Note: the PDK is modified. The flow below ran on IHP SG13G2 with a modified .lib file, in which the cells' delays, pin capacitances and power were randomly rescaled. The results are therefore not those of the original IHP SG13G2. The other PDK files (.lef, .gds, wire RC) are unchanged.

`config.mk`:
```
export PLATFORM = ihp-sg13g2
export DESIGN_NAME = rps_match_engine_flat
export DESIGN_NICKNAME = d
export VERILOG_FILES = /design/src/rtl/rps_match_engine_if.sv /design/src/rtl/rps_match_engine.sv /design/src/flat_wrapper.sv
export SDC_FILE = /design/constraint.sdc
export NUM_CORES = 1
export LEC_CHECK = 0
export BUFFER_PORTS_ARGS = -buffer_cell sg13g2_buf_4
export CAP_MARGIN = 20
export CORE_MARGIN = 22
export CORE_UTILIZATION = 50
export CTS_BUF_LIST = sg13g2_buf_4 sg13g2_buf_8 sg13g2_buf_16
export CTS_CLUSTER_DIAMETER = 200
export DETAILED_ROUTE_END_ITERATION = 16
export HOLD_SLACK_MARGIN = 0.1
export LIB_FILES = /design/modified/sg13g2_stdcell_typ_1p20V_25C.lib
export PLACE_DENSITY_LB_ADDON = 0.05
export SLEW_MARGIN = 20
export SYNTH_ARGS = -nofsm -noshare
export SYNTH_HDL_FRONTEND = slang
export SYNTH_SLANG_ARGS = --single-unit
```
`constraint.sdc`:
```
create_clock -name clk -period 1.3 [get_ports clk]
set_input_delay 0 -clock clk [delete_from_list [all_inputs] [get_ports clk]]
set_output_delay 0 -clock clk [all_outputs]
set_load 0.02 [all_outputs]
```
`src/rtl/rps_match_engine_if.sv`:
```
// Signal bundle for the rock-paper-scissors match engine.
// Protocol: the engine has no valid/ready pair. A round is requested by a
// rising edge on the level signal start. The engine samples start on each
// clock edge, evaluates the moves captured on that edge, and then waits for
// start to return low before it accepts the next round. new_match is also
// edge-triggered and only acts once a match is finished (state DONE).
interface rps_match_engine_if #(
  parameter int SCORE_W = 4,
  parameter int RCNT_W  = 8
);
  logic [2:0]         p1_move;
  logic [2:0]         p2_move;
  logic               start;
  logic               mode_ext;
  logic               new_match;
  logic [1:0]         state;
  logic [1:0]         round_winner;
  logic [SCORE_W-1:0] p1_score;
  logic [SCORE_W-1:0] p2_score;
  logic [RCNT_W-1:0]  round_cnt;
  logic               match_done;
  logic [1:0]         match_winner;

  modport master (
    output p1_move, p2_move, start, mode_ext, new_match,
    input  state, round_winner, p1_score, p2_score, round_cnt,
           match_done, match_winner
  );

  modport slave (
    input  p1_move, p2_move, start, mode_ext, new_match,
    output state, round_winner, p1_score, p2_score, round_cnt,
           match_done, match_winner
  );
endinterface

```
`src/rtl/rps_match_engine.sv`:
```
// Rock-paper-scissors(-spock-lizard) match engine: plays rounds on start
// edges, keeps per-player scores and a round count, and declares a match
// winner once a player reaches WIN_TARGET round wins.
module rps_match_engine #(
  parameter int WIN_TARGET = 3,
  parameter int SCORE_W    = 4,
  parameter int RCNT_W     = 8
) (
  input  logic              clk,
  input  logic              rst_n,
  rps_match_engine_if.slave mif
);

  typedef enum logic [1:0] {
    IDLE   = 2'b00,
    EVAL   = 2'b01,
    RESULT = 2'b10,
    DONE   = 2'b11
  } state_t;

  localparam logic [SCORE_W-1:0] WIN_T = SCORE_W'(WIN_TARGET);

  state_t             state_q, state_d;
  logic               start_q, new_match_q, start_arm_q;
  logic               start_edge, new_match_edge;
  logic [2:0]         p1_mv_q, p2_mv_q;
  logic               mode_q;
  logic [1:0]         round_winner_q, match_winner_q;
  logic [SCORE_W-1:0] p1_score_q, p2_score_q;
  logic [RCNT_W-1:0]  round_cnt_q;
  logic [1:0]         round_res;
  logic               target_hit;

  // Winner of one round: 11 invalid move, 00 tie, 01 P1, 10 P2.
  function automatic logic [1:0] judge(input logic [2:0] a, input logic [2:0] b,
                                       input logic ext);
    logic [2:0] lim;
    logic [3:0] d;
    lim = ext ? 3'd4 : 3'd2;
    if ((a > lim) || (b > lim)) return 2'b11;
    if (a == b) return 2'b00;
    d = {1'b0, a} + 4'd5 - {1'b0, b};
    if (d >= 4'd5) d = d - 4'd5;
    if ((d == 4'd1) || (d == 4'd3)) return 2'b01;
    return 2'b10;
  endfunction

  // start only counts once it has been seen low after reset, so a start
  // held high through reset release cannot launch a round.
  assign start_edge     = mif.start & ~start_q & start_arm_q;
  assign new_match_edge = mif.new_match & ~new_match_q;

  // Round result and match-end condition from the captured moves/scores.
  always_comb begin
    round_res  = judge(p1_mv_q, p2_mv_q, mode_q);
    target_hit = (p1_score_q == WIN_T) || (p2_score_q == WIN_T);
  end

  // Edge-detect registers for start and new_match.
  always_ff @(posedge clk or negedge rst_n) begin
    if (!rst_n) begin
      start_q     <= 1'b0;
      new_match_q <= 1'b0;
      start_arm_q <= 1'b0;
    end else begin
      start_q     <= mif.start;
      new_match_q <= mif.new_match;
      start_arm_q <= start_arm_q | ~mif.start;
    end
  end

  // FSM state register.
  always_ff @(posedge clk or negedge rst_n) begin
    if (!rst_n) state_q <= IDLE;
    else        state_q <= state_d;
  end

  // FSM next-state logic.
  always_comb begin
    state_d = state_q;
    unique case (state_q)
      IDLE:    if (start_edge) state_d = EVAL;
      EVAL:    state_d = RESULT;
      RESULT:  if (!mif.start) state_d = target_hit ? DONE : IDLE;
      DONE:    if (new_match_edge) state_d = IDLE;
      default: state_d = IDLE;
    endcase
  end

  // Move capture, scoring, round counting and match bookkeeping.
  always_ff @(posedge clk or negedge rst_n) begin
    if (!rst_n) begin
      p1_mv_q        <= '0;
      p2_mv_q        <= '0;
      mode_q         <= 1'b0;
      round_winner_q <= 2'b00;
      match_winner_q <= 2'b00;
      p1_score_q     <= '0;
      p2_score_q     <= '0;
      round_cnt_q    <= '0;
    end else begin
      unique case (state_q)
        IDLE: begin
          if (start_edge) begin
            p1_mv_q <= mif.p1_move;
            p2_mv_q <= mif.p2_move;
            // Game mode is fixed for the whole match once a round has counted.
            if (round_cnt_q == '0) mode_q <= mif.mode_ext;
          end
        end
        EVAL: begin
          round_winner_q <= round_res;
          if ((round_res == 2'b01) && (p1_score_q < WIN_T))
            p1_score_q <= p1_score_q + 1'b1;
          if ((round_res == 2'b10) && (p2_score_q < WIN_T))
            p2_score_q <= p2_score_q + 1'b1;
          if ((round_res != 2'b11) && (round_cnt_q != '1))
            round_cnt_q <= round_cnt_q + 1'b1;
        end
        RESULT: begin
          if (!mif.start && target_hit)
            match_winner_q <= (p1_score_q == WIN_T) ? 2'b01 : 2'b10;
        end
        DONE: begin
          if (new_match_edge) begin
            round_winner_q <= 2'b00;
            match_winner_q <= 2'b00;
            p1_score_q     <= '0;
            p2_score_q     <= '0;
            round_cnt_q    <= '0;
          end
        end
        default: ;
      endcase
    end
  end

  // Output drive: state is exposed directly, match_done decodes DONE.
  always_comb begin
    mif.state        = state_q;
    mif.round_winner = round_winner_q;
    mif.p1_score     = p1_score_q;
    mif.p2_score     = p2_score_q;
    mif.round_cnt    = round_cnt_q;
    mif.match_done   = (state_q == DONE);
    mif.match_winner = match_winner_q;
  end

endmodule

```
`src/flat_wrapper.sv`:
```
// flat-port wrapper written by rule: the top's interface ports become plain ports
module rps_match_engine_flat 
#(
  parameter int WIN_TARGET = 3,
  parameter int SCORE_W    = 4,
  parameter int RCNT_W     = 8
)
  (clk, rst_n, mif_p1_move, mif_p2_move, mif_start, mif_mode_ext, mif_new_match, mif_state, mif_round_winner, mif_p1_score, mif_p2_score, mif_round_cnt, mif_match_done, mif_match_winner);
  rps_match_engine_if #(.SCORE_W(SCORE_W), .RCNT_W(RCNT_W)) mif_i ();
  input  logic clk;
  input  logic rst_n;
  input wire logic [$bits(mif_i.p1_move)-1:0] mif_p1_move;
  input wire logic [$bits(mif_i.p2_move)-1:0] mif_p2_move;
  input wire logic [$bits(mif_i.start)-1:0] mif_start;
  input wire logic [$bits(mif_i.mode_ext)-1:0] mif_mode_ext;
  input wire logic [$bits(mif_i.new_match)-1:0] mif_new_match;
  output wire logic [$bits(mif_i.state)-1:0] mif_state;
  output wire logic [$bits(mif_i.round_winner)-1:0] mif_round_winner;
  output wire logic [$bits(mif_i.p1_score)-1:0] mif_p1_score;
  output wire logic [$bits(mif_i.p2_score)-1:0] mif_p2_score;
  output wire logic [$bits(mif_i.round_cnt)-1:0] mif_round_cnt;
  output wire logic [$bits(mif_i.match_done)-1:0] mif_match_done;
  output wire logic [$bits(mif_i.match_winner)-1:0] mif_match_winner;
  assign mif_i.p1_move = mif_p1_move;
  assign mif_i.p2_move = mif_p2_move;
  assign mif_i.start = mif_start;
  assign mif_i.mode_ext = mif_mode_ext;
  assign mif_i.new_match = mif_new_match;
  assign mif_state = mif_i.state;
  assign mif_round_winner = mif_i.round_winner;
  assign mif_p1_score = mif_i.p1_score;
  assign mif_p2_score = mif_i.p2_score;
  assign mif_round_cnt = mif_i.round_cnt;
  assign mif_match_done = mif_i.match_done;
  assign mif_match_winner = mif_i.match_winner;
  rps_match_engine #(.WIN_TARGET(WIN_TARGET), .SCORE_W(SCORE_W), .RCNT_W(RCNT_W)) u_core (.clk(clk), .rst_n(rst_n), .mif(mif_i));
endmodule
```
`ihp-sg13g2_excerpts/config.mk`:
```
# Excerpt of ihp-sg13g2/config.mk
# A value set with ?= is a default, which the design's own settings replace.
export DONT_USE_CELLS += \
sg13g2_lgcp_1 \
sg13g2_sighold \
sg13g2_slgcp_1 \
sg13g2_dfrbp_2
export IO_PLACER_V ?= Metal2
export IO_PLACER_H ?= Metal3
export CORE_MARGIN ?= 17.5
export PLACE_DENSITY ?= 0.65
export MIN_ROUTING_LAYER    ?= Metal2
export MAX_ROUTING_LAYER    ?= Metal5
```
`ihp-sg13g2_excerpts/tech.lef`:
```
# Excerpt of ihp-sg13g2/lef/sg13g2_tech.lef
LAYER Metal1
  TYPE ROUTING ;
  DIRECTION HORIZONTAL ;
  PITCH 0.42 ;
  WIDTH 0.16 ;
END Metal1
LAYER Metal2
  TYPE ROUTING ;
  DIRECTION VERTICAL ;
  PITCH 0.48 ;
  WIDTH 0.20 ;
END Metal2
LAYER Metal3
  TYPE ROUTING ;
  DIRECTION HORIZONTAL ;
  PITCH 0.42 ;
  WIDTH 0.20 ;
END Metal3
LAYER Metal4
  TYPE ROUTING ;
  DIRECTION VERTICAL ;
  PITCH 0.48 ;
  WIDTH 0.20 ;
END Metal4
LAYER Metal5
  TYPE ROUTING ;
  DIRECTION HORIZONTAL ;
  PITCH 0.42 ;
  WIDTH 0.20 ;
END Metal5
# Excerpt of ihp-sg13g2/lef/sg13g2_stdcell.lef
SITE CoreSite
  CLASS CORE ;
  SIZE 0.48 BY 3.78 ;
END CoreSite
```
`ihp-sg13g2_excerpts/setRC.tcl`:
```
# Excerpt of ihp-sg13g2/setRC.tcl
# Resistance in kohm and capacitance in pF, per um of wire. Final timing uses extracted values instead.
set_layer_rc -layer Metal2 -resistance 2.53519E-03 -capacitance 1.69121E-04
set_layer_rc -layer Metal3 -resistance 1.54329E-03 -capacitance 1.82832E-04
set_layer_rc -layer Metal4 -resistance 6.31424E-04 -capacitance 1.66454E-04
set_layer_rc -layer Metal5 -resistance 6.84051E-04 -capacitance 8.57431E-05
set_wire_rc -signal -resistance 2.07259E-03 -capacitance 1.73072E-04
set_wire_rc -clock -resistance 2.48603E-03 -capacitance 1.44812E-04
```
`ihp-sg13g2_excerpts/modified/cells.lib`:
```
/* Modified .lib (not the original IHP SG13G2 values) */
/* Excerpt of the modified library that the flow read. It holds, for a selection of cell families,
   the type with the most instances after synthesis of the first run. Some cells of the worst setup
   path after synthesis of the first run are included. Some of that path's arcs have their delay
   table, with only the index points near the path's slews and loads. Where several tables fit an
   arc's edges, the slowest sets its delay; tables that set no delay on this path are left out. The
   other tables are samples, cut to their first index points. Other cells, attributes and tables are
   omitted. */
/* /design/modified/sg13g2_stdcell_typ_1p20V_25C.lib (modified) */
library (sg13g2_stdcell_typ_1p20V_25C) {
  delay_model : table_lookup;
  capacitive_load_unit (1,pf);
  leakage_power_unit : "1pW";
  time_unit : "1ns";
  voltage_unit : "1V";
  nom_voltage : 1.2;
  power_lut_template (POWER_7x7ds1) {
    variable_1 : input_transition_time;
    variable_2 : total_output_net_capacitance;
  }
  lu_table_template (TIMING_DELAY_7x7ds1) {
    variable_1 : input_net_transition;
    variable_2 : total_output_net_capacitance;
  }
  power_lut_template (passive_POWER_7x1ds1) {
    variable_1 : input_transition_time;
  }
  cell (sg13g2_a21oi_1) {
    area : 9.072;
    cell_leakage_power : 97.3055;
    pin (Y) {
      direction : "output";
      function : "!((A1*A2)+B1)";
    }
    pin (A1) {
      direction : "input";
      capacitance : 0.00201933;
      rise_capacitance : 0.00200057;
      fall_capacitance : 0.00203809;
    }
    pin (A2) {
      direction : "input";
      capacitance : 0.00204316;
      rise_capacitance : 0.0020742;
      fall_capacitance : 0.00201212;
    }
    pin (B1) {
      direction : "input";
      capacitance : 0.00192845;
      rise_capacitance : 0.0019757;
      fall_capacitance : 0.00188122;
    }
  }
  cell (sg13g2_a221oi_1) {
    area : 14.5152;
    pin (Y) {
      direction : "output";
      function : "!((A1*A2)+(B1*B2)+C1)";
      timing () {
        related_pin : "B1";
        timing_sense : negative_unate;
        timing_type : combinational;
        when : "(A1 * !A2 * B2 * !C1)";
        cell_fall (TIMING_DELAY_7x7ds1) {
          index_1 ("0.0186, 0.0966");
          index_2 ("0.001, 0.0234");
          values ( \
            "0.0475266, 0.146165", \
            "0.0803246, 0.190182" \
          );
        }
      }
    }
    pin (A1) {
      direction : "input";
      capacitance : 0.00198759;
      rise_capacitance : 0.00197064;
      fall_capacitance : 0.00200454;
    }
    pin (A2) {
      direction : "input";
      capacitance : 0.00201165;
      rise_capacitance : 0.00204401;
      fall_capacitance : 0.00197931;
    }
    pin (B1) {
      direction : "input";
      capacitance : 0.00195944;
      rise_capacitance : 0.00195386;
      fall_capacitance : 0.00196501;
    }
    pin (B2) {
      direction : "input";
      capacitance : 0.0020238;
      rise_capacitance : 0.00206712;
      fall_capacitance : 0.00198048;
    }
    pin (C1) {
      direction : "input";
      capacitance : 0.00191345;
      rise_capacitance : 0.00196536;
      fall_capacitance : 0.00186155;
    }
  }
  cell (sg13g2_and4_1) {
    area : 14.5152;
    cell_leakage_power : 243.054;
    pin (X) {
      direction : "output";
      function : "(A*B*C*D)";
      timing () {
        related_pin : "C";
        timing_sense : positive_unate;
        timing_type : combinational;
        cell_rise (TIMING_DELAY_7x7ds1) {
          index_1 ("0.0186, 0.0966");
          index_2 ("0.001, 0.0234");
          values ( \
            "0.112612, 0.18168", \
            "0.136108, 0.205416" \
          );
        }
      }
    }
    pin (A) {
      direction : "input";
      capacitance : 0.00229868;
      rise_capacitance : 0.00228571;
      fall_capacitance : 0.00231165;
    }
    pin (B) {
      direction : "input";
      capacitance : 0.00242092;
      rise_capacitance : 0.00245435;
      fall_capacitance : 0.00238747;
    }
    pin (C) {
      direction : "input";
      capacitance : 0.00241645;
      rise_capacitance : 0.00245892;
      fall_capacitance : 0.00237399;
    }
    pin (D) {
      direction : "input";
      capacitance : 0.00242418;
      rise_capacitance : 0.0024758;
      fall_capacitance : 0.00237254;
    }
  }
  cell (sg13g2_buf_8) {
    area : 23.5872;
    cell_leakage_power : 1170.65;
    pin (X) {
      direction : "output";
      function : "A";
      timing () {
        related_pin : "A";
        timing_sense : positive_unate;
        timing_type : combinational;
        cell_fall (TIMING_DELAY_7x7ds1) {
          index_1 ("0.0186, 0.0966");
          index_2 ("0.001, 0.1872, 0.312");
          values ( \
            "0.0933004, 0.190304, 0.243167", \
            "0.148293, 0.247087, 0.300039" \
          );
        }
      }
    }
    pin (A) {
      direction : "input";
      capacitance : 0.00625302;
      rise_capacitance : 0.00635746;
      fall_capacitance : 0.00614859;
    }
  }
  cell (sg13g2_dfrbpq_1) {
    area : 48.9888;
    cell_leakage_power : 520.726;
    pin (Q) {
      direction : "output";
      function : "IQ";
      timing () {
        related_pin : "CLK";
        timing_sense : non_unate;
        timing_type : rising_edge;
        cell_rise (TIMING_DELAY_7x7ds1) {
          index_1 ("0.0186, 0.0966, 0.174");
          index_2 ("0.001, 0.0234, 0.039");
          values ( \
            "0.134428, 0.190538, 0.22779", \
            "0.166739, 0.223344, 0.260695", \
            "0.188815, 0.245315, 0.282657" \
          );
        }
      }
    }
    pin (CLK) {
      direction : "input";
      capacitance : 0.00238192;
      rise_capacitance : 0.00255364;
      fall_capacitance : 0.00218159;
      internal_power () {
        rise_power (passive_POWER_7x1ds1) {
          index_1 ("0.0186, 0.0966, 0.174");
          values ( \
            "0.0163493, 0.0157775, 0.0158166" \
          );
        }
      }
    }
    pin (D) {
      direction : "input";
      capacitance : 0.00122087;
      rise_capacitance : 0.0012122;
      fall_capacitance : 0.00122956;
    }
    pin (RESET_B) {
      direction : "input";
      capacitance : 0.00437453;
      rise_capacitance : 0.00438307;
      fall_capacitance : 0.00436741;
    }
    ff (IQ,IQN) {
      clear : "RESET_B'";
      clocked_on : "CLK";
      next_state : "D";
    }
  }
  cell (sg13g2_inv_1) {
    area : 5.4432;
    cell_leakage_power : 55.4428;
    pin (Y) {
      direction : "output";
      function : "!(A)";
      timing () {
        related_pin : "A";
        timing_sense : negative_unate;
        timing_type : combinational;
        cell_rise (TIMING_DELAY_7x7ds1) {
          index_1 ("0.0186, 0.0966, 0.174");
          index_2 ("0.001, 0.0234, 0.039");
          values ( \
            "0.0292019, 0.120554, 0.181955", \
            "0.0565634, 0.180878, 0.244726", \
            "0.0702322, 0.228663, 0.299957" \
          );
        }
      }
    }
    pin (A) {
      direction : "input";
      capacitance : 0.00246601;
      rise_capacitance : 0.00251051;
      fall_capacitance : 0.00242151;
    }
  }
  cell (sg13g2_mux2_1) {
    area : 18.144;
    cell_leakage_power : 263.583;
    pin (X) {
      direction : "output";
      function : "(!S*A0)+(S*A1)";
      timing () {
        related_pin : "A0";
        timing_sense : positive_unate;
        timing_type : combinational;
        cell_rise (TIMING_DELAY_7x7ds1) {
          index_1 ("0.0186, 0.0966, 0.174");
          index_2 ("0.001, 0.0234");
          values ( \
            "0.102647, 0.1944", \
            "0.148788, 0.240974", \
            "0.180187, 0.273533" \
          );
        }
      }
      internal_power () {
        related_pin : "S";
        rise_power (POWER_7x7ds1) {
          index_1 ("0.0186, 0.0966");
          index_2 ("0.001, 0.0234");
          values ( \
            "0.0119813, 0.0124837", \
            "0.0118608, 0.0123377" \
          );
        }
      }
    }
    pin (A0) {
      direction : "input";
      capacitance : 0.00233566;
      rise_capacitance : 0.00237133;
      fall_capacitance : 0.00229999;
    }
    pin (A1) {
      direction : "input";
      capacitance : 0.00242307;
      rise_capacitance : 0.0024586;
      fall_capacitance : 0.00238755;
    }
    pin (S) {
      direction : "input";
      capacitance : 0.00424226;
      rise_capacitance : 0.00428114;
      fall_capacitance : 0.00420339;
    }
  }
  cell (sg13g2_nand2_1) {
    area : 7.2576;
    cell_leakage_power : 110.494;
    pin (Y) {
      direction : "output";
      function : "!(A*B)";
      timing () {
        related_pin : "A";
        timing_sense : negative_unate;
        timing_type : combinational;
        cell_rise (TIMING_DELAY_7x7ds1) {
          index_1 ("0.0186, 0.0966, 0.174");
          index_2 ("0.001, 0.0234, 0.039");
          values ( \
            "0.0249898, 0.0955463, 0.143106", \
            "0.0480762, 0.142464, 0.19172", \
            "0.0595972, 0.179639, 0.234777" \
          );
        }
      }
    }
    pin (A) {
      direction : "input";
      capacitance : 0.00253962;
      rise_capacitance : 0.00257632;
      fall_capacitance : 0.00250291;
    }
    pin (B) {
      direction : "input";
      capacitance : 0.00262075;
      rise_capacitance : 0.00272451;
      fall_capacitance : 0.00251698;
    }
  }
  cell (sg13g2_nor2_2) {
    area : 10.8864;
    pin (Y) {
      direction : "output";
      function : "!(A+B)";
      timing () {
        related_pin : "A";
        timing_sense : negative_unate;
        timing_type : combinational;
        cell_rise (TIMING_DELAY_7x7ds1) {
          index_1 ("0.0186, 0.0966, 0.174");
          index_2 ("0.001, 0.0234, 0.039");
          values ( \
            "0.0488493, 0.131692, 0.187934", \
            "0.0777828, 0.169754, 0.226983", \
            "0.0924921, 0.199305, 0.259873" \
          );
        }
      }
    }
    pin (A) {
      direction : "input";
      capacitance : 0.00470069;
      rise_capacitance : 0.00466366;
      fall_capacitance : 0.00473772;
    }
    pin (B) {
      direction : "input";
      capacitance : 0.0045395;
      rise_capacitance : 0.00465841;
      fall_capacitance : 0.00442058;
    }
  }
  cell (sg13g2_nor2b_1) {
    area : 9.072;
    cell_leakage_power : 187.572;
    pin (Y) {
      direction : "output";
      function : "!(A+!B_N)";
    }
    pin (A) {
      direction : "input";
      capacitance : 0.00236802;
      rise_capacitance : 0.00242788;
      fall_capacitance : 0.00230816;
    }
    pin (B_N) {
      direction : "input";
      capacitance : 0.0018354;
      rise_capacitance : 0.00185987;
      fall_capacitance : 0.00181095;
    }
  }
  cell (sg13g2_o21ai_1) {
    area : 9.072;
    cell_leakage_power : 136.771;
    pin (Y) {
      direction : "output";
      function : "!((A1+A2)*B1)";
      timing () {
        related_pin : "A1";
        timing_sense : negative_unate;
        timing_type : combinational;
        cell_fall (TIMING_DELAY_7x7ds1) {
          index_1 ("0.0186, 0.0966, 0.174");
          index_2 ("0.001, 0.0234");
          values ( \
            "0.0607089, 0.185213", \
            "0.095908, 0.231287", \
            "0.117751, 0.27025" \
          );
        }
      }
      internal_power () {
        related_pin : "B1";
        rise_power (POWER_7x7ds1) {
          index_1 ("0.0186, 0.0966");
          index_2 ("0.001, 0.0234");
          values ( \
            "0.00177792, 0.00231708", \
            "0.00161691, 0.00206929" \
          );
        }
      }
    }
    pin (A1) {
      direction : "input";
      capacitance : 0.00252866;
      rise_capacitance : 0.00259813;
      fall_capacitance : 0.00245919;
    }
    pin (A2) {
      direction : "input";
      capacitance : 0.00250545;
      rise_capacitance : 0.00264566;
      fall_capacitance : 0.00236525;
    }
    pin (B1) {
      direction : "input";
      capacitance : 0.00240722;
      rise_capacitance : 0.00247472;
      fall_capacitance : 0.00233973;
    }
  }
  cell (sg13g2_or3_1) {
    area : 12.7008;
    cell_leakage_power : 117.046;
    pin (X) {
      direction : "output";
      function : "(A+B+C)";
      timing () {
        related_pin : "A";
        timing_sense : positive_unate;
        timing_type : combinational;
        cell_rise (TIMING_DELAY_7x7ds1) {
          index_1 ("0.0186, 0.0966, 0.174");
          index_2 ("0.001, 0.0234, 0.039");
          values ( \
            "0.0729487, 0.149383, 0.198775", \
            "0.119149, 0.196029, 0.245376", \
            "0.15056, 0.228674, 0.277978" \
          );
        }
      }
    }
    pin (A) {
      direction : "input";
      capacitance : 0.00215321;
      rise_capacitance : 0.00216199;
      fall_capacitance : 0.00214444;
    }
    pin (B) {
      direction : "input";
      capacitance : 0.00209793;
      rise_capacitance : 0.00212844;
      fall_capacitance : 0.00206743;
    }
    pin (C) {
      direction : "input";
      capacitance : 0.00199456;
      rise_capacitance : 0.00207449;
      fall_capacitance : 0.00191463;
    }
  }
  cell (sg13g2_xnor2_1) {
    area : 14.5152;
    cell_leakage_power : 313.575;
    pin (Y) {
      direction : "output";
      function : "!(A^B)";
      timing () {
        related_pin : "A";
        timing_sense : non_unate;
        timing_type : combinational;
        cell_rise (TIMING_DELAY_7x7ds1) {
          index_1 ("0.0186, 0.0966, 0.174");
          index_2 ("0.001, 0.0234, 0.039");
          values ( \
            "0.0614676, 0.210649, 0.312272", \
            "0.0925897, 0.246999, 0.349033", \
            "0.111923, 0.278395, 0.381311" \
          );
        }
      }
    }
    pin (A) {
      direction : "input";
      capacitance : 0.00562179;
      rise_capacitance : 0.00565498;
      fall_capacitance : 0.0055886;
    }
    pin (B) {
      direction : "input";
      capacitance : 0.00508831;
      rise_capacitance : 0.00510961;
      fall_capacitance : 0.00506701;
    }
  }
}
```
The following results are with the modified .lib, not the original.
**Yosys cells after proc, flatten, opt, wreduce, memory -nomap -nowiden**

Cells that the tools add are included.

- Word-level logic and storage cells: 102
- Register bits after elaboration: 32
- Input port bits: 11

- Multiplexer cells: 33
- $lt $le $gt $ge: 5
- Bitwise operators: 7
- Reductions and logical operators: 20
- $add $sub $neg: 6
- Equal/unequal tests: 19

Operators with widths:

| kind | count |
|---|---|
| $mux W2 | 12 |
| $mux W4 | 6 |
| $reduce_and A3 Y1 | 6 |
| $mux W8 | 2 |
| $pmux W4 S2 | 2 |
| $pmux W8 S2 | 1 |
| $eq A4 B2 Y1 const B | 3 |
| $ne A2 B1 Y1 const B | 6 |
| $add A4 B1 Y4 const B | 2 |
| $add A8 B1 Y8 const B | 1 |
| $logic_not A8 Y1 | 1 |
| $lt A4 B2 Y1 const B | 2 |
| $ne A8 B8 Y1 const B | 1 |
| $pmux W2 S2 | 2 |
| $pmux W2 S4 | 1 |
| $eq A2 B2 Y1 const B | 3 |
| $gt A3 B3 Y1 | 2 |
| $mux W1 | 6 |
| $add A3 B3 Y4 const B | 1 |
| $eq A2 B1 Y1 const B | 2 |
| $eq A4 B1 Y1 const B | 1 |
| $ge A4 B3 Y1 const B | 1 |
| $logic_and A1 B1 Y1 | 4 |
| $ne A2 B2 Y1 const B | 2 |
| other kinds (12) | 20 |

**Logic depth before layout (Yosys ltp)**

Gate-level depths: netlist of the first run.

- Word-level depth: 19
- Gate-level depth with buffers: 8

**Least setup slack after synthesis of the first run**

No wires, ideal clock.

- Path kind: reg-to-reg
- Start point: register u_core.round_cnt_q[0], in the netlist u_core.mif.round_cnt[0]
- End point: register u_core.round_cnt_q[1], in the netlist u_core.mif.round_cnt[1]
- Stages on the path, launching flop included: 9
- Setup slack: 0.049 ns
- Path buffers: 2
- Period minus slack after synthesis: 1.251 ns
- Data arrival time: 1.136 ns
- Path through: dfrbpq_1 > buf_2 > and4_1 > and4_1 > a221oi_1 > buf_8 > nor2_2 > o21ai_1 > o21ai_1

- Cells in the longest elaborated chain, start to end: 4

Ends and longest elaborated chain:

| what | RTL line | source |
|---|---|---|
| from (decl) | rps_match_engine.sv:30 | `logic [RCNT_W-1:0] round_cnt_q;` |
| from (signal assigned) | rps_match_engine.sv:118 | `round_cnt_q <= round_cnt_q + 1'b1;` |
| parallel branches: the longest is 4 deep, another holds $add A8 B1 Y8 | -- |  |

Several ways; the timed one is not identified. The select of a mux whose other input is x is not followed.
A chain may end at the register's enable or synchronous reset.

**Worst setup path in the final report of the first run**

- Start point: register u_core.p2_mv_q[0]
- End point: register u_core.round_cnt_q[6], in the netlist u_core.mif.round_cnt[6]

- Cells in the longest elaborated chain, start to end: 17

Ends and longest elaborated chain:

| what | RTL line | source |
|---|---|---|
| from (decl) | rps_match_engine.sv:26 | `logic [2:0] p1_mv_q, p2_mv_q;` |
| from (signal assigned) | rps_match_engine.sv:106 | `p2_mv_q <= mif.p2_move;` |
| $sub A4 B3 Y4 | rps_match_engine.sv:42 | `d = {1'b0, a} + 4'd5 - {1'b0, b};` |
| $sub A4 B3 Y4 or $ge A4 B3 Y1 (tied branches) | rps_match_engine.sv:43 | `if (d >= 4'd5) d = d - 4'd5;` |
| $mux W4 | rps_match_engine.sv:43 |  |
| $mux W4 | rps_match_engine.sv:42 |  |
| $mux W4 | rps_match_engine.sv:41 | `if (a == b) return 2'b00;` |
| $eq A4 B1 Y1 or $eq A4 B2 Y1 (tied branches) | rps_match_engine.sv:44 | `if ((d == 4'd1) \|\| (d == 4'd3)) return 2'b01;` |
| $logic_or A1 B1 Y1 | rps_match_engine.sv:44 |  |
| $mux W1 | rps_match_engine.sv:44 |  |
| $mux W1 | rps_match_engine.sv:42 |  |
| $mux W1 | rps_match_engine.sv:41 |  |
| $mux W2 | rps_match_engine.sv:45 | `return 2'b10;` |
| $mux W2 | rps_match_engine.sv:42 |  |
| $mux W2 * | rps_match_engine.sv:41 |  |
| $ne A2 B2 Y1 * | rps_match_engine.sv:117 | `if ((round_res != 2'b11) && (round_cnt_q != '1))` |
| $logic_and A1 B1 Y1 * | rps_match_engine.sv:117 |  |
| $ne A2 B1 Y1 (no source line) * | -- |  |
| $reduce_and A3 Y1 (no source line) * | -- |  |

Mark *: on every way between the ends. The rest lies on a longest branch, timed or not. The select of a mux whose other input is x is not followed.

**Cells and area after synthesis of the first run, for the excerpt's cell types**

Cells by type:

| cell type | count | area (um2) |
|---|---|---|
| dfrbpq_1 | 32 | 1567.6 |
| o21ai_1 | 18 | 163.3 |
| nor2b_1 | 15 | 136.1 |
| nand2_1 | 15 | 108.9 |
| a21oi_1 | 12 | 108.9 |
| mux2_1 | 9 | 163.3 |
| inv_1 | 9 | 49.0 |
| buf_8 | 3 | 70.8 |
| and4_1 | 3 | 43.5 |
| a221oi_1 | 2 | 29.0 |
| xnor2_1 | 2 | 29.0 |
| or3_1 | 1 | 12.7 |
| nor2_2 | 1 | 10.9 |
| types not in the excerpt (17) | 57 | 553.2 |
| total | 179 | 3046.2 |

**Worst setup path after synthesis of the first run, arc by arc**

No wires, ideal clock.

- Path kind: reg-to-reg
- Launch clock arrival: 0.0000 ns

Arcs:

| cell type | timing arc | transitions | slew at the input (ns) | load capacitance (pF) | cell delay (ns) |
|---|---|---|---|---|---|
| dfrbpq_1 | CLK to Q | rise to rise | 0.0000 | 0.0219 | 0.1791 |
| buf_2 | A to X | rise to rise | 0.0839 | 0.0195 | 0.1718 |
| and4_1 | C to X | rise to rise | 0.0783 | 0.0154 | 0.1750 |
| and4_1 | D to X | rise to rise | 0.0720 | 0.0040 | 0.1409 |
| a221oi_1 | B1 to Y | rise to fall | 0.0368 | 0.0062 | 0.0784 |
| buf_8 | A to X | fall to fall | 0.0916 | 0.0221 | 0.1560 |
| nor2_2 | A to Y | fall to rise | 0.0389 | 0.0095 | 0.0886 |
| o21ai_1 | A1 to Y | rise to fall | 0.0754 | 0.0023 | 0.0942 |
| o21ai_1 | B1 to Y | fall to rise | 0.0609 | 0.0012 | 0.0523 |

- Data arrival time: 1.1363 ns
- Required time: 1.1857 ns
- Setup slack: 0.0494 ns

The following results are with the modified .lib, not the original.
==> flow_summary.toml, run 1 <==
[status]
status = "finished, violations left"
violations = "setup timing"

[routing]
post_drt_via_cell_ratio = 5.94
routed-via-count = 1480
route.detailed.drc = 0
detail_route.first_pass.iterations = 4
drtIter0Drc = 91
antenna_violating_nets_post_route = 0
postRouteWirelength_mm = 5.94
drt-wirelength-per-cell_um = 23.9

[worst_setup_path]
worstSetupStartpointType = "register"
rrSetupSlack_ns = -0.02
worst_r2r_path_depth = 7
worstSetupPathType = "reg -> reg"
critPathRequiredTime_ns = 1.51
worst-endpoint-arrival_ns = 1.52
regToRegStartpoint = "u_core.p2_mv_q[0]$_DFFE_PN0P_"
critical_path.startpoint = "u_core.p2_mv_q[0]$_DFFE_PN0P_"
maximum_fanout_encountered_on_the_critical_timing_path = 6
crit_path_end_kind = "register"
endpoint = "u_core.mif.round_cnt[6]$_DFFE_PN0P_"
critical_path.reg2reg.endpoint = "u_core.mif.round_cnt[6]$_DFFE_PN0P_"

[grt]
number_of_global_route_vias_before_repair = 1500
grt-ovfl-total = 0
grt_pass1_wl_mm = 9.37
maximum_number_of_pins_on_one_net_before_global_route_repair = 9
tot_gr_track_use_pct = 6.00
antenna_found_initial = 0

[synthesis]
synthMostInstantiatedCell = "dfrbpq_1"
instance_count_of_the_mapped_netlist = 179
ys_ff_latch = 32
postSynth.topFlopCell = "dfrbpq_1"
seq_area_frac_synth_pct = 51.5
post_synthesis_net_count = 190
synth_top_area_cell = "dfrbpq_1"
synthTopCellsByArea = "dfrbpq_1 51%, mux2_1 5.4%, o21ai_1 5.4%, nor2b_1 4.5%, nand2_1 3.6%"
most_frequent_cells_after_synthesis = "32 x dfrbpq_1, 18 x o21ai_1, 15 x nand2_1, 15 x nor2_1, 15 x nor2b_1"
synthDistinctLibCells = 30
synth_largest_type_area_fraction_pct = 51.5
yosys_warnings = 1
netlist_area_um2 = 3050
avgSynthCellArea_um2 = 17.0

[die]
well_tap_count = 0
initial_utilization_pct = 51.8
fp-row-count = 20
chipWidth_um = 122
die_area_um2 = 14900
fp.dieH_um = 122
num_io_pins = 34
core_footprint_um2 = 5880

[timing]
clock_period_minus_final_worst_setup_slack_ns = 1.32
layout_worst_path_cycle_share_pct = 101
grt_setup_unrepaired = "yes"
setup_violators_final = 1
relSlewSlack_pct = 87.2
worst_slew_pin_slew_ns = 0.321
final_max_slew_viol_count = 0
max_fanout_violation_count = 0
hold_violations_final = 0
setup_slack_ns = -0.0154
worst_clock_skew_ns = 0.00497
timing.fmax_mhz = 760

[power]
leakage_nw = 216
pwr_density_cell_nw_per_um2 = 1270
worst_ir_drop_vdd_mv = 16.5

[finish]
layout-area-overhead-vs-synth_pct = 29.4
antenna_cells_inserted = 0
post_route_cells_drive_above_1_share_pct = 22.9
design.final.nets = 262
finalCoreUtilization_pct = 67.0

[clock_network]
cts_tree = "built"
max-clock-path-buffers = 2
clock_sinks = 32
numCtsBuffers = 9
cts.root.buffer_cell = "buf_4"
htree_num_levels = 3
clk_pin_slew_ns = 0.06
clkLatencyLatePin_ns = 0.33

[place]
hpwl_mm = 4.49
gp_congestion = 0.484
buffer_ports.inserted = 33
pre_cts_slack_ns = 0.0342

[job]
drv_cap = 0

[min_path]
min-delay-path-class = "reg -> reg"
-- what timing repair did --
item                                    CTS  global route
setup buffers                             0             8
hold endpoints to repair                 16             0
hold buffers                             10             0
resized for setup                         0            12
pin swaps                                 1            14
endpoints found under the setup margin    1            15
-- layer usage --
metal	GRT usage (%)	vias to the layer above	part of all wire, %	wire length, um
Metal1	-	791	-	-
Metal2	16.9	659	58	3420
Metal3	8.29	30	40	2400
Metal4	0	0	2.0	120
Metal5	0	-	0	0
-- where the power goes --
| group | switching [mW] | internal, mW | total, mW |
|---|---|---|---|
| logic | 0.683 | 0.886 | 1.57 |
| clock network | 0.198 | 0.283 | 0.481 |
| registers | 0.242 | 2.70 | 2.94 |
| total | 1.12 | 3.87 | 4.99 |
-- per-stage QoR --
step | hold slack, ns | power, mW | instances | area (um2) | setup TNS [ns]
after floorplan | 0.0277 | 3.92 | 179 | 3050 | 0
after global placement | 0.118 | 4.39 | 222 | 3530 | 0
final | 0.270 | 4.99 | 249 | 3940 | -0.0154
after global routing | 0.283 | 5.24 | 249 | 3940 | -0.908
after detailed placement | 0.119 | 4.44 | 222 | 3530 | 0
after CTS | 0.277 | 4.93 | 241 | 3830 | 0
-- worst min-delay path by stage --
| stage | from | cells after the start | end | slack [ns] |
|---|---|---|---|---|
| global route | u_core.start_arm_q$_DFF_PN0_ | 1 | u_core.start_arm_q$_DFF_PN0_ | 0.28 |
| floorplan | mif_new_match | 0 | u_core.new_match_q$_DFF_PN0_ | 0.03 |
| CTS | u_core.mif.p2_score[2]$_DFFE_PN0P_ | 1 | u_core.mif.p2_score[2]$_DFFE_PN0P_ | 0.28 |
| finish | u_core.start_arm_q$_DFF_PN0_ | 1 | u_core.start_arm_q$_DFF_PN0_ | 0.27 |
| global placement | mif_new_match | 1 | u_core.new_match_q$_DFF_PN0_ | 0.12 |
| detailed placement | mif_new_match | 1 | u_core.new_match_q$_DFF_PN0_ | 0.12 |
-- sequential cells by signal (all words and copies together) (netlist names) --
name and flops:
u_core.mif.p2_score 4, u_core.mode_q 1, u_core.start_arm_q 1, u_core.mif.match_winner 2, u_core.p1_mv_q 3, u_core.mif.round_cnt 8
u_core.start_q 1, u_core.mif.round_winner 2, u_core.p2_mv_q 3, u_core.new_match_q 1, u_core.mif.state 2, u_core.mif.p1_score 4
-- cell type report --
type	instances	area (um2)
Clock buffer	9	131
Sequential cell	32	1570
Fill cell	293	1940
Multi-Input combinational cell	130	1320
Inverter	9	49.0
Timing Repair Buffer	69	867
-- layout by cell type, fill, tap and decap left out --
| master | count |
|---|---|
| dfrbpq_2 | 3 |
| and2_1 | 1 |
| dfrbpq_1 | 29 |
| nor4_1 | 2 |
| buf_1 | 22 |
| or3_1 | 1 |
| mux2_1 | 9 |
| nor2b_1 | 15 |
| nand2_1 | 15 |
| buf_2 | 2 |
| buf_4 | 42 |
| a21o_1 | 3 |
| or2_1 | 1 |
| a221oi_1 | 2 |
| dlygate4sd3_1 | 10 |
| nor2_1 | 14 |
| xnor2_1 | 2 |
| nand3b_1 | 2 |
| nand3_1 | 10 |
| nor2b_2 | 1 |
| o21ai_1 | 18 |
| a21oi_2 | 4 |
| nor3_1 | 3 |
| buf_8 | 2 |
| a21oi_1 | 10 |
| nand4_1 | 3 |
| nor3_2 | 1 |
| inv_1 | 9 |
| nand2b_1 | 4 |
| and4_1 | 3 |
| a22oi_1 | 4 |
| nor2_2 | 2 |
-- worst max-delay path, cell delays in order, from the launching register on --
cell and delay [ns]:
dfrbpq_2 0.18, o21ai_1 0.14, nand3_1 0.15, buf_2 0.16
a21oi_2 0.14, buf_1 0.19, a22oi_1 0.09, o21ai_1 0.14
-- kinds of logic (layout without fill, tap and decap cells) --
family / Yosys count / in the layout / synth area share (%)
buffers and inverters: 17 / 87 / 5.66
AOI/OAI and AO/OA: 41 / 41 / 13.5
muxes: 9 / 9 / 5.36
and+or+nand+nor: 78 / 78 / 23.1
xor gates and xnor gates: 2 / 2 / 0.953
DFF: 32 / 32 / 51.5
Power figures use the tool's default switching activity.
==> run 2, diff against run 1 <==
--- a/config.mk
+++ b/config.mk
@@ -5,7 +5,7 @@
 export SDC_FILE = /design/constraint.sdc
 export NUM_CORES = 1
 export LEC_CHECK = 0
-export BUFFER_PORTS_ARGS = -buffer_cell sg13g2_buf_4
+export BUFFER_PORTS_ARGS = -buffer_cell sg13g2_buf_2
 export CAP_MARGIN = 20
 export CORE_MARGIN = 22
 export CORE_UTILIZATION = 50
The following results are with the modified .lib, not the original.
==> flow_summary.toml, run 2 (synthesized netlist as in run 1, its figures left out) <==
[routing]
drt-wirelength-per-cell_um = 25.4
antenna_violating_nets_post_route = 0
postRouteWirelength_mm = 6.53
metal4RoutedLength_um = 205
route.detailed.drc = 0
route.layer.metal2.wl_mm = 3.90
highest_layer = "Metal4"
post_drt_via_cell_ratio = 6.14
routed-via-count = 1577
drtIter0Drc = 123
metal3_wirelength_mm = 2.42
detail_route.first_pass.iterations = 4

[worst_setup_path]
worstSetupPathType = "reg -> reg"
worstSetupStartpointType = "register"
critPathRequiredTime_ns = 1.52
crit_path_end_kind = "register"
critical_path.reg2reg.endpoint = "u_core.mif.round_cnt[1]$_DFFE_PN0P_"
rrSetupSlack_ns = -0.0002
worst-endpoint-arrival_ns = 1.52
worst_r2r_path_depth = 7
regToRegStartpoint = "u_core.p2_mv_q[0]$_DFFE_PN0P_"
maximum_fanout_encountered_on_the_critical_timing_path = 8
critical_path.startpoint = "u_core.p2_mv_q[0]$_DFFE_PN0P_"

[timing]
setup_slack_ns = -0.000197
clock_period_minus_final_worst_setup_slack_ns = 1.30
final_max_slew_viol_count = 0
worst_clock_skew_ns = 0.00679
relSlewSlack_pct = 88.3
layout_worst_path_cycle_share_pct = 100
setup_violators_final = 1
grt_setup_unrepaired = "yes"
worst_slew_pin_slew_ns = 0.294
hold-worst-slack_ns = 0.269
timing.fmax_mhz = 769
hold_violations_final = 0
max_fanout_violation_count = 0

[finish]
post_route_cells_drive_above_1_share_pct = 24.1
design.final.nets = 270
layout-area-overhead-vs-synth_pct = 26.8
antenna_cells_inserted = 0
largest_register_ffs = 8
multiInputGateArea_um2 = 1330
most-common-layout-cells = "34 x buf_2, 29 x buf_1, 27 x dfrbpq_1, 18 x o21ai_1, 15 x nor2_1"
seqCellArea_um2 = 1580
fillCellCount = 306
final_common_cell = "buf_2"

[die]
fp-row-count = 20
die_area_um2 = 14900
chipWidth_um = 122
fp.dieH_um = 122
well_tap_count = 0
num_io_pins = 34
core_footprint_um2 = 5880
initial_utilization_pct = 51.8

[power]
worst_ir_drop_vdd_mv = 13.5
leakage_nw = 213
total_power_mw = 5.03
netsw_mw = 1.18
clockPowerShare_pct = 9.5
sequentialPowerShare_pct = 58.5
power_switching_share_pct = 23.6
p_int_mw = 3.84
pwr_density_cell_nw_per_um2 = 1300
combinationalPowerShare_pct = 31.9

[status]
status = "finished, violations left"
violations = "setup timing"

[clock_network]
max-clock-path-buffers = 2
htree_num_levels = 3
clock_sinks = 32
cts_tree = "built"
cts.root.buffer_cell = "buf_4"
clk_pin_slew_ns = 0.05
clkLatencyLatePin_ns = 0.33
numCtsBuffers = 9

[job]
drv_cap = 0

[grt]
antenna_found_initial = 0
tot_gr_track_use_pct = 6.14
grt_pass1_wl_mm = 9.59
number_of_global_route_vias_before_repair = 1496
maximum_number_of_pins_on_one_net_before_global_route_repair = 9
grt-ovfl-total = 0

[place]
buffer_ports.inserted = 33
hpwl_mm = 4.48
gp_congestion = 0.487

[min_path]
number_of_cells_traversed_by_the_worst_hold_path = 1
worstHoldStart = "u_core.start_arm_q$_DFF_PN0_"
min-delay-path-class = "reg -> reg"
hold_path_end = "u_core.start_arm_q$_DFF_PN0_"
run 2: cell types whose count changed in the layout (fill, tap and decap cells not counted), sizes merged:
cell  before  now
buf       68   76
run 2: power groups by stage:
stage / Sequential [mW] / Clock [mW] / Combinational (mW)
after floorplan: 2.99 / 0 / 0.931
after global placement: 2.94 / 0 / 1.32
after detailed placement: 2.95 / 0 / 1.35
after CTS: 2.92 / 0.493 / 1.39
after global routing: 2.98 / 0.532 / 1.75
final: 2.94 / 0.480 / 1.61
run 2: final cells by class:
type	instances	area share, %
sequential	32	40.8
clock buffer	9	3.38
multi-input combinational	130	34.4
inverter	9	1.27
timing repair buffer	77	20.1
run 2: metal layers:
layer   vias to the layer above  track usage [%]
Metal5                        -                0
Metal2                      718             17.4
Metal1                      807                -
Metal3                       52             8.29
Metal4                        0           0.0987
run 2: worst max-delay path, stage by stage, from the launching register on:
cell and delay, ns:
dfrbpq_2 0.18, o21ai_1 0.14, nand3_1 0.15, a221oi_1 0.23
buf_8 0.20, buf_1 0.11, nand2_1 0.07, o21ai_1 0.11
run 2: through the flow:
stage                     std cells  setup WS (ns)  util, %  cell area [um2]  setup TNS, ns
final                           257      -0.000197     65.7             3860      -0.000197
after global routing            257         -0.107     65.7             3860         -0.593
after CTS                       237       0.000364     61.6             3620              0
after detailed placement        218        -0.0331     56.6             3330        -0.0721
after global placement          218         0.0490     56.6             3330              0
after floorplan                 179         0.0494        -             3050              0
run 2: worst max path at each step:
stage	end	slack [ns]	depth (start not counted)
global placement	u_core.mif.round_cnt[1]$_DFFE_PN0P_	0.05	7
finish	u_core.mif.round_cnt[1]$_DFFE_PN0P_	-0.0002	7
floorplan	u_core.mif.round_cnt[1]$_DFFE_PN0P_	0.05	8
detailed placement	u_core.mif.p2_score[0]$_DFFE_PN0P_	-0.03	7
global route	u_core.mif.round_cnt[2]$_DFFE_PN0P_	-0.11	7
CTS	u_core.mif.p1_score[1]$_DFFE_PN0P_	0.0004	7
run 2: timing repair:
item | CTS | global route
resized for setup | 1 | 18
endpoints found under the setup margin | 4 | 15
gates cloned | 0 | 0
hold buffers | 10 | 0
setup buffers | 0 | 20
hold endpoints to repair | 18 | 0
pin swaps | 1 | 7
==> run 3, diff against run 2 <==
--- a/config.mk
+++ b/config.mk
@@ -15,6 +15,7 @@
 export HOLD_SLACK_MARGIN = 0.1
 export LIB_FILES = /design/modified/sg13g2_stdcell_typ_1p20V_25C.lib
 export PLACE_DENSITY_LB_ADDON = 0.05
+export RECOVER_POWER = 25
 export SLEW_MARGIN = 20
 export SYNTH_ARGS = -nofsm -noshare
 export SYNTH_HDL_FRONTEND = slang
The following results are with the modified .lib, not the original.
==> flow_summary.toml, run 3 (synthesized netlist as in run 1, its figures left out) <==
[die]
chipWidth_um = 122
initial_utilization_pct = 51.8
num_io_pins = 34
core_footprint_um2 = 5880
well_tap_count = 0
die_area_um2 = 14900
fp.dieH_um = 122
fp-row-count = 20

[timing]
worst_slew_pin_slew_ns = 0.289
worst_clock_skew_ns = 0.00686
grt_setup_unrepaired = "yes"
setup_slack_ns = 0.00713
hold_violations_final = 0
final_max_slew_viol_count = 0
relSlewSlack_pct = 88.5
hold-worst-slack_ns = 0.269
timing.fmax_mhz = 773
max_fanout_violation_count = 0
clock_period_minus_final_worst_setup_slack_ns = 1.29
layout_worst_path_cycle_share_pct = 99.5
setup_violators_final = 0

[status]
status = "finished clean"

[grt]
antenna_found_initial = 0
number_of_global_route_vias_before_repair = 1496
grt_pass1_wl_mm = 9.59
grt-ovfl-total = 0
tot_gr_track_use_pct = 6.14
maximum_number_of_pins_on_one_net_before_global_route_repair = 9

[finish]
layout-area-overhead-vs-synth_pct = 25.9
most-common-layout-cells = "44 x buf_1, 27 x dfrbpq_1, 19 x buf_2, 18 x o21ai_1, 15 x nor2_1"
fillCellCount = 312
post_route_cells_drive_above_1_share_pct = 18.3
design.final.nets = 270
final_common_cell = "buf_1"
largest_register_ffs = 8
antenna_cells_inserted = 0

[clock_network]
htree_num_levels = 3
max-clock-path-buffers = 2
clkLatencyLatePin_ns = 0.33
numCtsBuffers = 9
cts.root.buffer_cell = "buf_4"
clk_pin_slew_ns = 0.05
clock_sinks = 32
cts_tree = "built"

[worst_setup_path]
regToRegStartpoint = "u_core.p2_mv_q[0]$_DFFE_PN0P_"
maximum_fanout_encountered_on_the_critical_timing_path = 8
critPathRequiredTime_ns = 1.52
worst-endpoint-arrival_ns = 1.52
worst_r2r_path_depth = 7
rrSetupSlack_ns = 0.007
critical_path.startpoint = "u_core.p2_mv_q[0]$_DFFE_PN0P_"
worstSetupStartpointType = "register"
worstSetupPathType = "reg -> reg"
crit_path_end_kind = "register"
critical_path.reg2reg.endpoint = "u_core.mif.round_cnt[1]$_DFFE_PN0P_"

[routing]
route.detailed.drc = 0
drtIter0Drc = 126
antenna_violating_nets_post_route = 0
detail_route.first_pass.iterations = 4
drt-wirelength-per-cell_um = 25.3
post_drt_via_cell_ratio = 6.16
postRouteWirelength_mm = 6.50
routed-via-count = 1582

[place]
buffer_ports.inserted = 33
pre_cts_slack_ns = -0.0331
gp_congestion = 0.487
hpwl_mm = 4.48

[min_path]
worstHoldStart = "u_core.start_arm_q$_DFF_PN0_"
hold_path_end = "u_core.start_arm_q$_DFF_PN0_"
number_of_cells_traversed_by_the_worst_hold_path = 1
min-delay-path-class = "reg -> reg"

[job]
drv_cap = 0

[power]
pwr_density_cell_nw_per_um2 = 1300
leakage_nw = 213
total_power_mw = 5.00
worst_ir_drop_vdd_mv = 13.5
## run 3: cell types whose count changed in the layout (fill, tap and decap cells not counted)
| cell | change |
|---|---|
| buf_2 | -15 |
| buf_1 | +15 |
## run 3: metrics by stage
step | cell area, um2 | utilization, % | TNS [ns] | std cells
after global placement | 3330 | 56.6 | 0 | 218
after global routing | 3840 | 65.2 | -0.593 | 257
after CTS | 3620 | 61.6 | 0 | 237
after detailed placement | 3330 | 56.6 | -0.0721 | 218
after floorplan | 3050 | - | 0 | 179
final | 3840 | 65.2 | 0 | 257
## run 3: how the worst max path moves through the flow
stage	to	slack (ns)	cells after the start
floorplan	u_core.mif.round_cnt[1]$_DFFE_PN0P_	0.05	8
CTS	u_core.mif.p1_score[1]$_DFFE_PN0P_	0.0004	7
global route	u_core.mif.round_cnt[2]$_DFFE_PN0P_	-0.11	7
detailed placement	u_core.mif.p2_score[0]$_DFFE_PN0P_	-0.03	7
finish	u_core.mif.round_cnt[1]$_DFFE_PN0P_	0.007	7
global placement	u_core.mif.round_cnt[1]$_DFFE_PN0P_	0.05	7
## run 3: area by class of cell
cell class	instances	area, um2	area share, %
flip-flops and latches	32	1580	41.1
inverters	9	49.0	1.28
repair buffers	77	749	19.5
multi-input cells	130	1330	34.7
clock buffers	9	131	3.41
## run 3: critical path, stage by stage (launching register included)
cell	delay, ns
dfrbpq_2	0.18
o21ai_1	0.13
nand3_1	0.15
a221oi_1	0.23
buf_8	0.20
buf_1	0.11
nand2_1	0.07
o21ai_1	0.11
## run 3: routing by layer
layer / GRT usage (%) / routed length (um) / vias up
Metal1: - / - / 806
Metal2: 17.4 / 3880 / 730
Metal3: 8.29 / 2430 / 46
Metal4: 0.0987 / 196 / 0
Metal5: 0 / 0 / -
## run 3: timing repair
| item | 4_1_cts | 5_1_grt |
|---|---|---|
| hold buffers | 10 | 0 |
| resized for setup | 1 | 18 |
| setup endpoints to repair | 4 | 15 |
| gates cloned | 0 | 0 |
| endpoints found under the hold margin | 18 | 0 |
| pin swaps | 1 | 7 |
| setup buffers | 0 | 20 |
## run 3: power by group
part           switching, mW  internal, mW
sequential             0.232          2.71
combinational          0.758         0.823
clock                  0.199         0.283
